===== config.mk =====
export PLATFORM = ihp-sg13g2
export DESIGN_NAME = intersection_select_seq
export DESIGN_NICKNAME = d
export VERILOG_FILES = /design/src/rtl/triloc_pkg.sv /design/src/rtl/intersection_select_seq_sq_mul_shared.sv /design/src/rtl/intersection_select_seq.sv
export SDC_FILE = /design/constraint.sdc
export NUM_CORES = 1
export LEC_CHECK = 0
export BUFFER_PORTS_ARGS = -buffer_cell sg13g2_buf_2
export CAP_MARGIN = 20
export CORE_ASPECT_RATIO = 1.1
export CORE_MARGIN = 22
export CORE_UTILIZATION = 47
export CTS_CLUSTER_SIZE = 6
export DETAILED_ROUTE_END_ITERATION = 8
export PLACE_DENSITY = 0.71
export SLEW_MARGIN = 15
export SYNTH_ARGS = -nofsm -noshare
export SYNTH_HDL_FRONTEND = slang
export SYNTH_SLANG_ARGS = --single-unit

===== constraint.sdc =====
create_clock -name clk -period 10.8 [get_ports clk]
set_input_delay 0 -clock clk [delete_from_list [all_inputs] [get_ports clk]]
set_output_delay 0 -clock clk [all_outputs]
set_load 0.01 [all_outputs]

===== src/rtl/triloc_pkg.sv =====
// Purpose: shared widths, FSM states and step count for the trilateration select stage.
// Latency: n/a (declarations only).
// Backpressure: n/a.
package triloc_pkg;

    // Anchor coordinate width; candidates are N+2 signed, radius N+1 unsigned.
    localparam int N         = 8;
    localparam int CW        = N + 2;      // candidate coordinate width
    localparam int DW        = N + 3;      // signed difference width
    localparam int QW        = 2 * N + 4;  // unsigned square width
    localparam int SW        = 2 * N + 5;  // distance-sum / residual width
    localparam int MUL_STEPS = 5;          // dx1^2, dy1^2, dx2^2, dy2^2, rM^2

    typedef enum logic [1:0] {
        IDLE = 2'd0,
        MUL  = 2'd1,
        CMP  = 2'd2,
        OUT  = 2'd3
    } state_t;

endpackage


===== src/rtl/intersection_select_seq_sq_mul_shared.sv =====
// Purpose: registered signed squarer shared across all multiply steps.
// Latency: 1 cycle, operand presented before edge, square valid after it.
// Backpressure: none; loads a new square every cycle.
module sq_mul_shared
    import triloc_pkg::*;
(
    input  logic                 clk,
    input  logic                 rst,
    input  logic signed [DW-1:0] i_op,
    output logic        [QW-1:0] o_sq
);

    logic signed [QW-1:0] w_op_ext;
    logic signed [QW-1:0] w_sq;
    logic        [QW-1:0] r_sq;

    // The true square of a DW operand fits in QW bits, so a QW-wide product is exact.
    assign w_op_ext = QW'(i_op);
    assign w_sq     = w_op_ext * w_op_ext;
    assign o_sq     = r_sq;

    // Square register; the result is always non-negative.
    always_ff @(posedge clk) begin
        if (rst) begin
            r_sq <= '0;
        end else begin
            r_sq <= w_sq;
        end
    end

endmodule


===== src/rtl/intersection_select_seq.sv =====
// Purpose: pick the intersection candidate whose distance to anchor M best matches rM, report residual/fit.
// Latency: accept at edge T, result valid after edge T+6; one bundle in flight, 8-cycle peak period.
// Backpressure: out_ready low holds the result and keeps in_ready low indefinitely.
module intersection_select_seq
    import triloc_pkg::*;
#(
    parameter int unsigned TOL = 64
)
(
    input  logic                 clk,
    input  logic                 rst,
    input  logic                 in_valid,
    output logic                 in_ready,
    input  logic signed [CW-1:0] x1P,
    input  logic signed [CW-1:0] y1P,
    input  logic signed [CW-1:0] x2P,
    input  logic signed [CW-1:0] y2P,
    input  logic signed [N-1:0]  xM,
    input  logic signed [N-1:0]  yM,
    input  logic        [N:0]    rM,
    output logic                 out_valid,
    input  logic                 out_ready,
    output logic signed [CW-1:0] xP,
    output logic signed [CW-1:0] yP,
    output logic                 out_sel,
    output logic        [SW-1:0] out_err,
    output logic                 out_tie,
    output logic                 out_fit
);

    localparam logic [SW-1:0] TOL_V    = SW'(TOL);
    localparam logic [2:0]    CNT_LAST = 3'(MUL_STEPS - 1);

    state_t r_state, w_state_nxt;
    logic [2:0] r_cnt, w_cnt_nxt;

    logic signed [CW-1:0] r_x1, r_y1, r_x2, r_y2;
    logic signed [N-1:0]  r_xm, r_ym;
    logic        [N:0]    r_rm;

    logic        [QW-1:0] r_sq_dx1, r_sq_dy1, r_sq_dx2, r_sq_dy2;
    logic signed [DW-1:0] w_op;
    logic        [QW-1:0] w_sq;

    logic [SW-1:0] w_d1, w_d2, w_r2, w_e1, w_e2;
    logic          w_sel;
    logic          w_accept;

    assign in_ready  = (r_state == IDLE);
    assign out_valid = (r_state == OUT);
    assign w_accept  = in_valid && in_ready;

    // State and multiply-step counter register.
    always_ff @(posedge clk) begin
        if (rst) begin
            r_state <= IDLE;
            r_cnt   <= '0;
        end else begin
            r_state <= w_state_nxt;
            r_cnt   <= w_cnt_nxt;
        end
    end

    // Next-state logic: IDLE -> MUL (5 steps) -> CMP -> OUT -> IDLE.
    always_comb begin
        w_state_nxt = r_state;
        w_cnt_nxt   = r_cnt;
        case (r_state)
            IDLE: begin
                if (in_valid) begin
                    w_state_nxt = MUL;
                    w_cnt_nxt   = '0;
                end
            end
            MUL: begin
                if (r_cnt == CNT_LAST) begin
                    w_state_nxt = CMP;
                    w_cnt_nxt   = '0;
                end else begin
                    w_cnt_nxt = r_cnt + 3'd1;
                end
            end
            CMP:     w_state_nxt = OUT;
            OUT: begin
                if (out_ready) begin
                    w_state_nxt = IDLE;
                end
            end
            default: w_state_nxt = IDLE;
        endcase
    end

    // Capture the whole input bundle on accept; inputs are ignored afterwards.
    always_ff @(posedge clk) begin
        if (rst) begin
            r_x1 <= '0;
            r_y1 <= '0;
            r_x2 <= '0;
            r_y2 <= '0;
            r_xm <= '0;
            r_ym <= '0;
            r_rm <= '0;
        end else if (w_accept) begin
            r_x1 <= x1P;
            r_y1 <= y1P;
            r_x2 <= x2P;
            r_y2 <= y2P;
            r_xm <= xM;
            r_ym <= yM;
            r_rm <= rM;
        end
    end

    // Squarer operand mux: step k selects the k-th term; rM is zero-extended as it is unsigned.
    always_comb begin
        w_op = '0;
        case (r_cnt)
            3'd0:    w_op = DW'(r_x1) - DW'(r_xm);
            3'd1:    w_op = DW'(r_y1) - DW'(r_ym);
            3'd2:    w_op = DW'(r_x2) - DW'(r_xm);
            3'd3:    w_op = DW'(r_y2) - DW'(r_ym);
            default: w_op = signed'({{(DW-N-1){1'b0}}, r_rm});
        endcase
    end

    sq_mul_shared u_sq (
        .clk  (clk),
        .rst  (rst),
        .i_op (w_op),
        .o_sq (w_sq)
    );

    // The squarer output lags the operand by one edge, so step k stores square k-1.
    // The last square (rM^2) is consumed straight from the squarer during CMP.
    always_ff @(posedge clk) begin
        if (rst) begin
            r_sq_dx1 <= '0;
            r_sq_dy1 <= '0;
            r_sq_dx2 <= '0;
            r_sq_dy2 <= '0;
        end else if (r_state == MUL) begin
            case (r_cnt)
                3'd1:    r_sq_dx1 <= w_sq;
                3'd2:    r_sq_dy1 <= w_sq;
                3'd3:    r_sq_dx2 <= w_sq;
                3'd4:    r_sq_dy2 <= w_sq;
                default: ;
            endcase
        end
    end

    // Residuals |d - rM^2| for both candidates; all terms fit SW bits unsigned.
    always_comb begin
        w_d1  = SW'(r_sq_dx1) + SW'(r_sq_dy1);
        w_d2  = SW'(r_sq_dx2) + SW'(r_sq_dy2);
        w_r2  = SW'(w_sq);
        w_e1  = (w_d1 >= w_r2) ? (w_d1 - w_r2) : (w_r2 - w_d1);
        w_e2  = (w_d2 >= w_r2) ? (w_d2 - w_r2) : (w_r2 - w_d2);
        w_sel = (w_e2 < w_e1);
    end

    // Result registers, loaded in CMP and held through OUT; a tie keeps candidate 1.
    always_ff @(posedge clk) begin
        if (rst) begin
            xP      <= '0;
            yP      <= '0;
            out_sel <= 1'b0;
            out_err <= '0;
            out_tie <= 1'b0;
            out_fit <= 1'b0;
        end else if (r_state == CMP) begin
            xP      <= w_sel ? r_x2 : r_x1;
            yP      <= w_sel ? r_y2 : r_y1;
            out_sel <= w_sel;
            out_err <= w_sel ? w_e2 : w_e1;
            out_tie <= (w_e1 == w_e2);
            out_fit <= (w_sel ? w_e2 : w_e1) <= TOL_V;
        end
    end

endmodule

==> results of run 1 <==
==> layout make-up <==
type	instances	area, um^2
Clock buffer	49	2223
Multi-Input combinational cell	2684	26580
Fill cell	5156	41590
Sequential cell	204	9994
Inverter	98	533.4
Timing Repair Buffer	380	3573
Tie cell	204	1481
==> layout by cell type, fill, tap and decap left out, types with 49 or more instances in the layout <==
cell / synthesis / final
nand2b_1: 84 / 84
nand2_1: 550 / 550
dlygate4sd3_1: 0 / 67
mux2_1: 92 / 92
xor2_1: 64 / 64
o21ai_1: 239 / 239
nor2_1: 326 / 326
or2_1: 58 / 58
buf_1: 330 / 199
a21oi_1: 329 / 329
and2_1: 70 / 70
a21o_1: 73 / 73
buf_2: 82 / 114
tiehi: 1 / 204
nand3_1: 129 / 129
dfrbpq_1: 204 / 204
buf_16: 2 / 49
a221oi_1: 73 / 73
inv_1: 98 / 98
a22oi_1: 55 / 55
xnor2_1: 201 / 201
nor3_1: 86 / 86
nor2b_1: 50 / 50
==> stage by stage <==
stage / area (um^2) / total power, W / cells / setup WS (ns) / util
2_1_floorplan: 42310 / 0.003204 / 3635 / 6.428 / -
3_5_place_dp: 41070 / 0.003589 / 3503 / 5.153 / 0.4776
6_report: 44380 / 0.004561 / 3619 / 5.085 / 0.5162
5_1_grt: 44380 / 0.004859 / 3619 / 4.512 / 0.5162
3_3_place_gp: 41070 / 0.003574 / 3503 / 5.360 / 0.4776
4_1_cts: 44380 / 0.004547 / 3619 / 5.122 / 0.5162
==> worst max-delay path: cells and delay by family, from the launching register on <==
family / cells / cell delay (ns)
AOI/OAI and AO/OA: 17 / 3.12
and+or+nand+nor: 6 / 1.00
buffers and inverters: 3 / 0.58
xor gates and xnor gates: 2 / 0.46
DFF: 1 / 0.26
muxes: 1 / 0.18
==> where the power goes <==
group	internal [W]	switching, W
clock	0.000658	0.000276
sequential	0.00109	0.0000366
combinational	0.00103	0.00147
total	0.00278	0.00178
==> cells by family after synthesis <==
| logic type | Yosys count | share of synthesized area |
|---|---|---|
| multiplexers | 96 | 0.04328 |
| XOR/XNOR | 265 | 0.09419 |
| buffers and inverters | 543 | 0.1043 |
| AO/OA/AOI/OAI | 777 | 0.1923 |
| other | 1 | 0.0001777 |
| flip-flops | 204 | 0.2447 |
| AND/OR/NAND/NOR | 1546 | 0.3211 |
==> timing repair <==
action | 4_1_cts | 5_1_grt
hold buffers | 67 | 0
hold endpoints to repair | 70 | 0
setup buffers | 0 | 0
==> flip-flops by register name (all words and copies together) (netlist names) <==
signal     flops
r_rm           9
out_tie        1
out_sel        1
r_x1          10
r_xm           8
r_sq_dx2      18
yP            10
r_cnt          3
out_fit        1
r_sq_dx1      18
r_state        2
r_y1          10
r_x2          10
r_ym           8
r_sq_dy1      18
out_err       21
r_sq_dy2      18
xP            10
r_y2          10
u_sq.o_sq     18
==> worst paths after layout <==
kind                            slack, ns       endpoint  cells past startpoint
worst max register to register       5.09  u_sq.o_sq[18]                     29
worst min register to register       0.27    out_err[20]                      1
worst min-delay path                 0.08     r_state[0]                      5
worst max-delay path                 5.09  u_sq.o_sq[18]                     29
==> routing by layer <==
| layer | part of all wire | wire length [um] | track usage |
|---|---|---|---|
| Metal2 | 0.51 | 46520 | 0.2535 |
| Metal3 | 0.43 | 38810 | 0.1554 |
| Metal4 | 0.058 | 5296 | 0.004504 |
| Metal5 | 0.0010 | 91 | 0 |
==> flow_summary.toml, run 1 <==
[status]
status = "completed"

[cts]
numCtsBuffers = 43
clock_latency_ns = 0.28
ctsRootBufferMaster = "buf_16"
cts_tree = "done"
cts.sinks = 204
postCtsResizedCells = 0
clk_pin_slew_worst_paths_ns = 0.02
htreeDepth = 3
cts.path.max_buffers = 3

[synth]
netlist_instances = 3432
synth_area_leader_cell = "dfrbpq_1"
syn_avg_cell_area_um2 = 11.90
yosys.cell_types.count = 41
synth_flop_cell = "dfrbpq_1"
ys_seq_area_frac = 0.2447
synthTopCellsByArea = "dfrbpq_1, nand2_1, a21oi_1, xnor2_1, buf_1"
ys_seq_elements = 204
yosysWarningCount = 1
yosysTopAreaCellShare = 0.2447
syn_area_um2 = 40840
synthTopCellsByCount = "nand2_1, buf_1, a21oi_1, nor2_1, o21ai_1"
yosysMostFrequentCell = "nand2_1"

[timing]
hold_viol = 0
finalSetupTns_ns = 0
fin_worst_skew_ns = 0.009604
drv_fanout = 0
maxSlewViolCount = 0
holdWs_ns = 0.07946
relSlewSlack = 0.7725
setup_viol = 0
finalCriticalPeriod_ns = 5.715
rsz0062_at_grt = "no"
fmax_ghz = 0.1750
finalCritPeriodShare = 0.5291
worst_pin_slew_ns = 0.5704

[pwr]
p_per_area_nw_per_um2 = 102.8
vdd_drop_max_v = 0.003277
p_leak_nw = 2795

[floorplan]
die_y_um = 353.2
nWellTaps = 0
io_pins = 115
start_util = 0.4750
core_um2 = 85980
die_area_um2 = 114800
row_count = 81
fp.dieW_um = 325.1

[layout]
antenna_cells = 0
nNetsFinal = 3684
drive_gt1_frac = 0.05278
area_growth_pct = 8.677

[grt]
overflow = 0
grtUsageTotal = 0.1007
grt_max_degree = 9
grt_pass1_wl_mm = 141.2
grt_pass1_vias = 21840
antenna_found_initial = 0

[run]
drv_cap = 0

[route]
ant_nets = 0
dr.pass1.iters = 5
routedWlPerCell_um = 25.07
drt_iter0_markers = 1482
drc = 0
routed-via-count = 22930
routed_wl_mm = 90.72
vias_per_cell = 6.337

[worst_setup_path]
path_class = "flip-flop to flip-flop"
required_ns = 10.95
cp_slowest_cell = "nand2b_1"
crit_arrival_ns = 5.86
cp_max_fo = 8
worst_path_most_repeated_cell = "a221oi_1"
cpPeakStageDelay_ns = 0.35
start_kind = "flip-flop"
crit_start = "r_cnt[1]"
reg2reg_from = "r_cnt[1]"
cp-end-kind = "flip-flop"

[placed_design]
hpwl_mm = 72.77
place.gp.congestion = 0.5325
port_buffers = 114

[min_path]
hold_path.class = "input port to flip-flop"
hp-start = "in_valid"
Note: power is estimated with default switching activity, not from simulation.
==> inputs of run 2 (changes only) <==
--- a/config.mk
+++ b/config.mk
@@ -12,7 +12,7 @@
 export CORE_UTILIZATION = 47
 export CTS_CLUSTER_SIZE = 6
 export DETAILED_ROUTE_END_ITERATION = 8
-export PLACE_DENSITY = 0.71
+export PLACE_DENSITY = 0.73
 export SLEW_MARGIN = 15
 export SYNTH_ARGS = -nofsm -noshare
 export SYNTH_HDL_FRONTEND = slang
==> constraint.sdc (replaced) <==
create_clock -name clk -period 4.7 [get_ports clk]
set_input_delay 0 -clock clk [delete_from_list [all_inputs] [get_ports clk]]
set_output_delay 0 -clock clk [all_outputs]
set_load 0.01 [all_outputs]
==> flow_summary.toml, run 2 (synthesis results as in run 1) <==
[grt]
grt_max_degree = 9
grt_pass1_vias = 22710
antenna_found_initial = 0
globalRoutemetal2Util = 0.2672
use_metal3 = 0.1516
globalRoute.busiestLayer = "Metal2"
grtUsageTotal = 0.1029
overflow = 0
use_metal4 = 0.005316
grt_pass1_wl_mm = 145.0

[worst_setup_path]
required_ns = 4.85
cp_slowest_cell = "a221oi_1"
crit_arrival_ns = 4.84
cp-end-kind = "flip-flop"
start_kind = "flip-flop"
path_buf_inv = 7
cp_max_fo = 6
cpPeakStageDelay_ns = 0.20
path_class = "flip-flop to flip-flop"
worst_r2r_path_depth = 33
rrSetupSlack_ns = 0.009
r2r-end = "u_sq.o_sq[17]"
reg2reg_from = "r_cnt[2]"
crit_family = "compound AO/OA/AOI/OAI gates"
worst_path_most_repeated_cell = "buf_2"

[timing]
setup_viol = 0
fin_worst_skew_ns = 0.02168
relSlewSlack = 0.8319
finalCriticalPeriod_ns = 4.691
hold_viol = 0
maxSlewViolCount = 0
drv_fanout = 0
fmax_ghz = 0.2132
rsz0062_at_grt = "yes"
worst_pin_slew_ns = 0.4215
finalCritPeriodShare = 0.9982

[floorplan]
nWellTaps = 0
fp.dieW_um = 325.1
die_area_um2 = 114800
row_count = 81
io_pins = 115
core_um2 = 85980
start_util = 0.4750
die_y_um = 353.2

[route]
routedWlPerCell_um = 23.60
dr.pass1.iters = 5
vias_per_cell = 6.165
drc = 0
routed-via-count = 24660
ant_nets = 0
drt_iter0_markers = 1459
routed_wl_mm = 94.40

[pwr]
p_sw_w = 0.004401
p_sw_frac = 0.3807
clockPowerShare = 0.185
combPwrFrac = 0.591
p_leak_nw = 2622
total_power_w = 0.01156
p_per_area_nw_per_um2 = 241.7
vdd_drop_max_v = 0.009557
internal_power_w = 0.007157
seq_power_share = 0.224

[layout]
area_growth_pct = 17.14
antenna_cells = 0
mostFrequentLayoutCells = "nand2_1, buf_1, nor2_1"
nNetsFinal = 4065
largest_reg_flops = 21
drive_gt1_frac = 0.08725
top_register = "out_err"
final_cells = 4000
fillers = 4975
multi_input_area_um2 = 26830
final_common_cell = "nand2_1"
seq_area_um2 = 9999

[cts]
clock_latency_ns = 0.28
cts.path.max_buffers = 3
htreeDepth = 3
numCtsBuffers = 43
cts_tree = "done"
clk_pin_slew_worst_paths_ns = 0.02
cts.sinks = 204
ctsRootBufferMaster = "buf_16"

[placed_design]
place.gp.congestion = 0.5402
hpwl_mm = 74.71
port_buffers = 114
dp.cells = 3740

[run]
drv_cap = 0

[min_path]
hold_path.class = "input port to flip-flop"
min_to = "r_state[0]"
hp-start = "in_valid"
hold_depth = 5

[status]
status = "completed"
==> run 2: cell types whose count changed in the layout (fill, tap and decap cells not counted), sizes merged <==
| cell | before | now |
|---|---|---|
| buf | 362 | 743 |
==> run 2: how the worst max path moves through the flow <==
stage                     startpoint            end  slack [ns]  depth (start not counted)
after floorplan             r_cnt[0]  u_sq.o_sq[17]        0.33                         35
after global routing        r_cnt[1]  u_sq.o_sq[18]       -0.25                         35
after CTS                   r_cnt[0]  u_sq.o_sq[18]       0.003                         33
after detailed placement    r_cnt[1]  u_sq.o_sq[17]       -0.22                         29
after global placement      r_cnt[2]  u_sq.o_sq[17]       -0.08                         30
final                       r_cnt[2]  u_sq.o_sq[17]       0.009                         33
==> run 2: per-stage QoR <==
| stage | cell area, um^2 | util | setup TNS (ns) | setup WS [ns] | hold slack [ns] |
|---|---|---|---|---|---|
| after global placement | 43040 | 0.5006 | -0.07974 | -0.07933 | 0.1732 |
| after CTS | 46470 | 0.5404 | 0 | 0.003020 | 0.01987 |
| after detailed placement | 43040 | 0.5006 | -0.4204 | -0.2209 | 0.1724 |
| final | 47840 | 0.5564 | 0 | 0.008550 | 0.06830 |
| after global routing | 47840 | 0.5564 | -0.9438 | -0.2498 | 0.03540 |
| after floorplan | 42310 | - | 0 | 0.3279 | 0.1058 |
==> run 2: area by class of cell <==
cell class | count | area share
multi-input cells | 2684 | 0.5608
flip-flops and latches | 204 | 0.2090
repair buffers | 761 | 0.1415
clock buffers | 49 | 0.04646
tie cells | 204 | 0.03095
inverters | 98 | 0.01130
==> run 2: power groups by stage <==
stage	clock [W]	combinational, W	sequential (W)
floorplan	0	0.00482	0.00254
global placement	0	0.00623	0.00261
detailed placement	0	0.00630	0.00261
CTS	0.00215	0.00639	0.00259
global route	0.00222	0.00748	0.00260
finish	0.00214	0.00683	0.00259
==> run 2: layer usage <==
metal / part of all wire / routed length, um / vias up
Metal1: - / - / 12580
Metal2: 0.52 / 49170 / 11060
Metal3: 0.41 / 38280 / 1009
Metal4: 0.073 / 6882 / 11
Metal5: 0.00076 / 72 / -
==> run 2: worst min-delay path, cell delays in order <==
cell	delay [ns]
buf_2	0.08
nor2_1	0.07
a21oi_1	0.04
nor2_1	0.06
nor3_1	0.05
==> run 2: timing repair <==
item                                    4_1_cts  5_1_grt
hold buffers                                 67        0
setup buffers                                13      132
gates resized for setup                       2       98
endpoints found under the setup margin        3       42
endpoints found under the hold margin        68        0
pin swaps                                     7      143
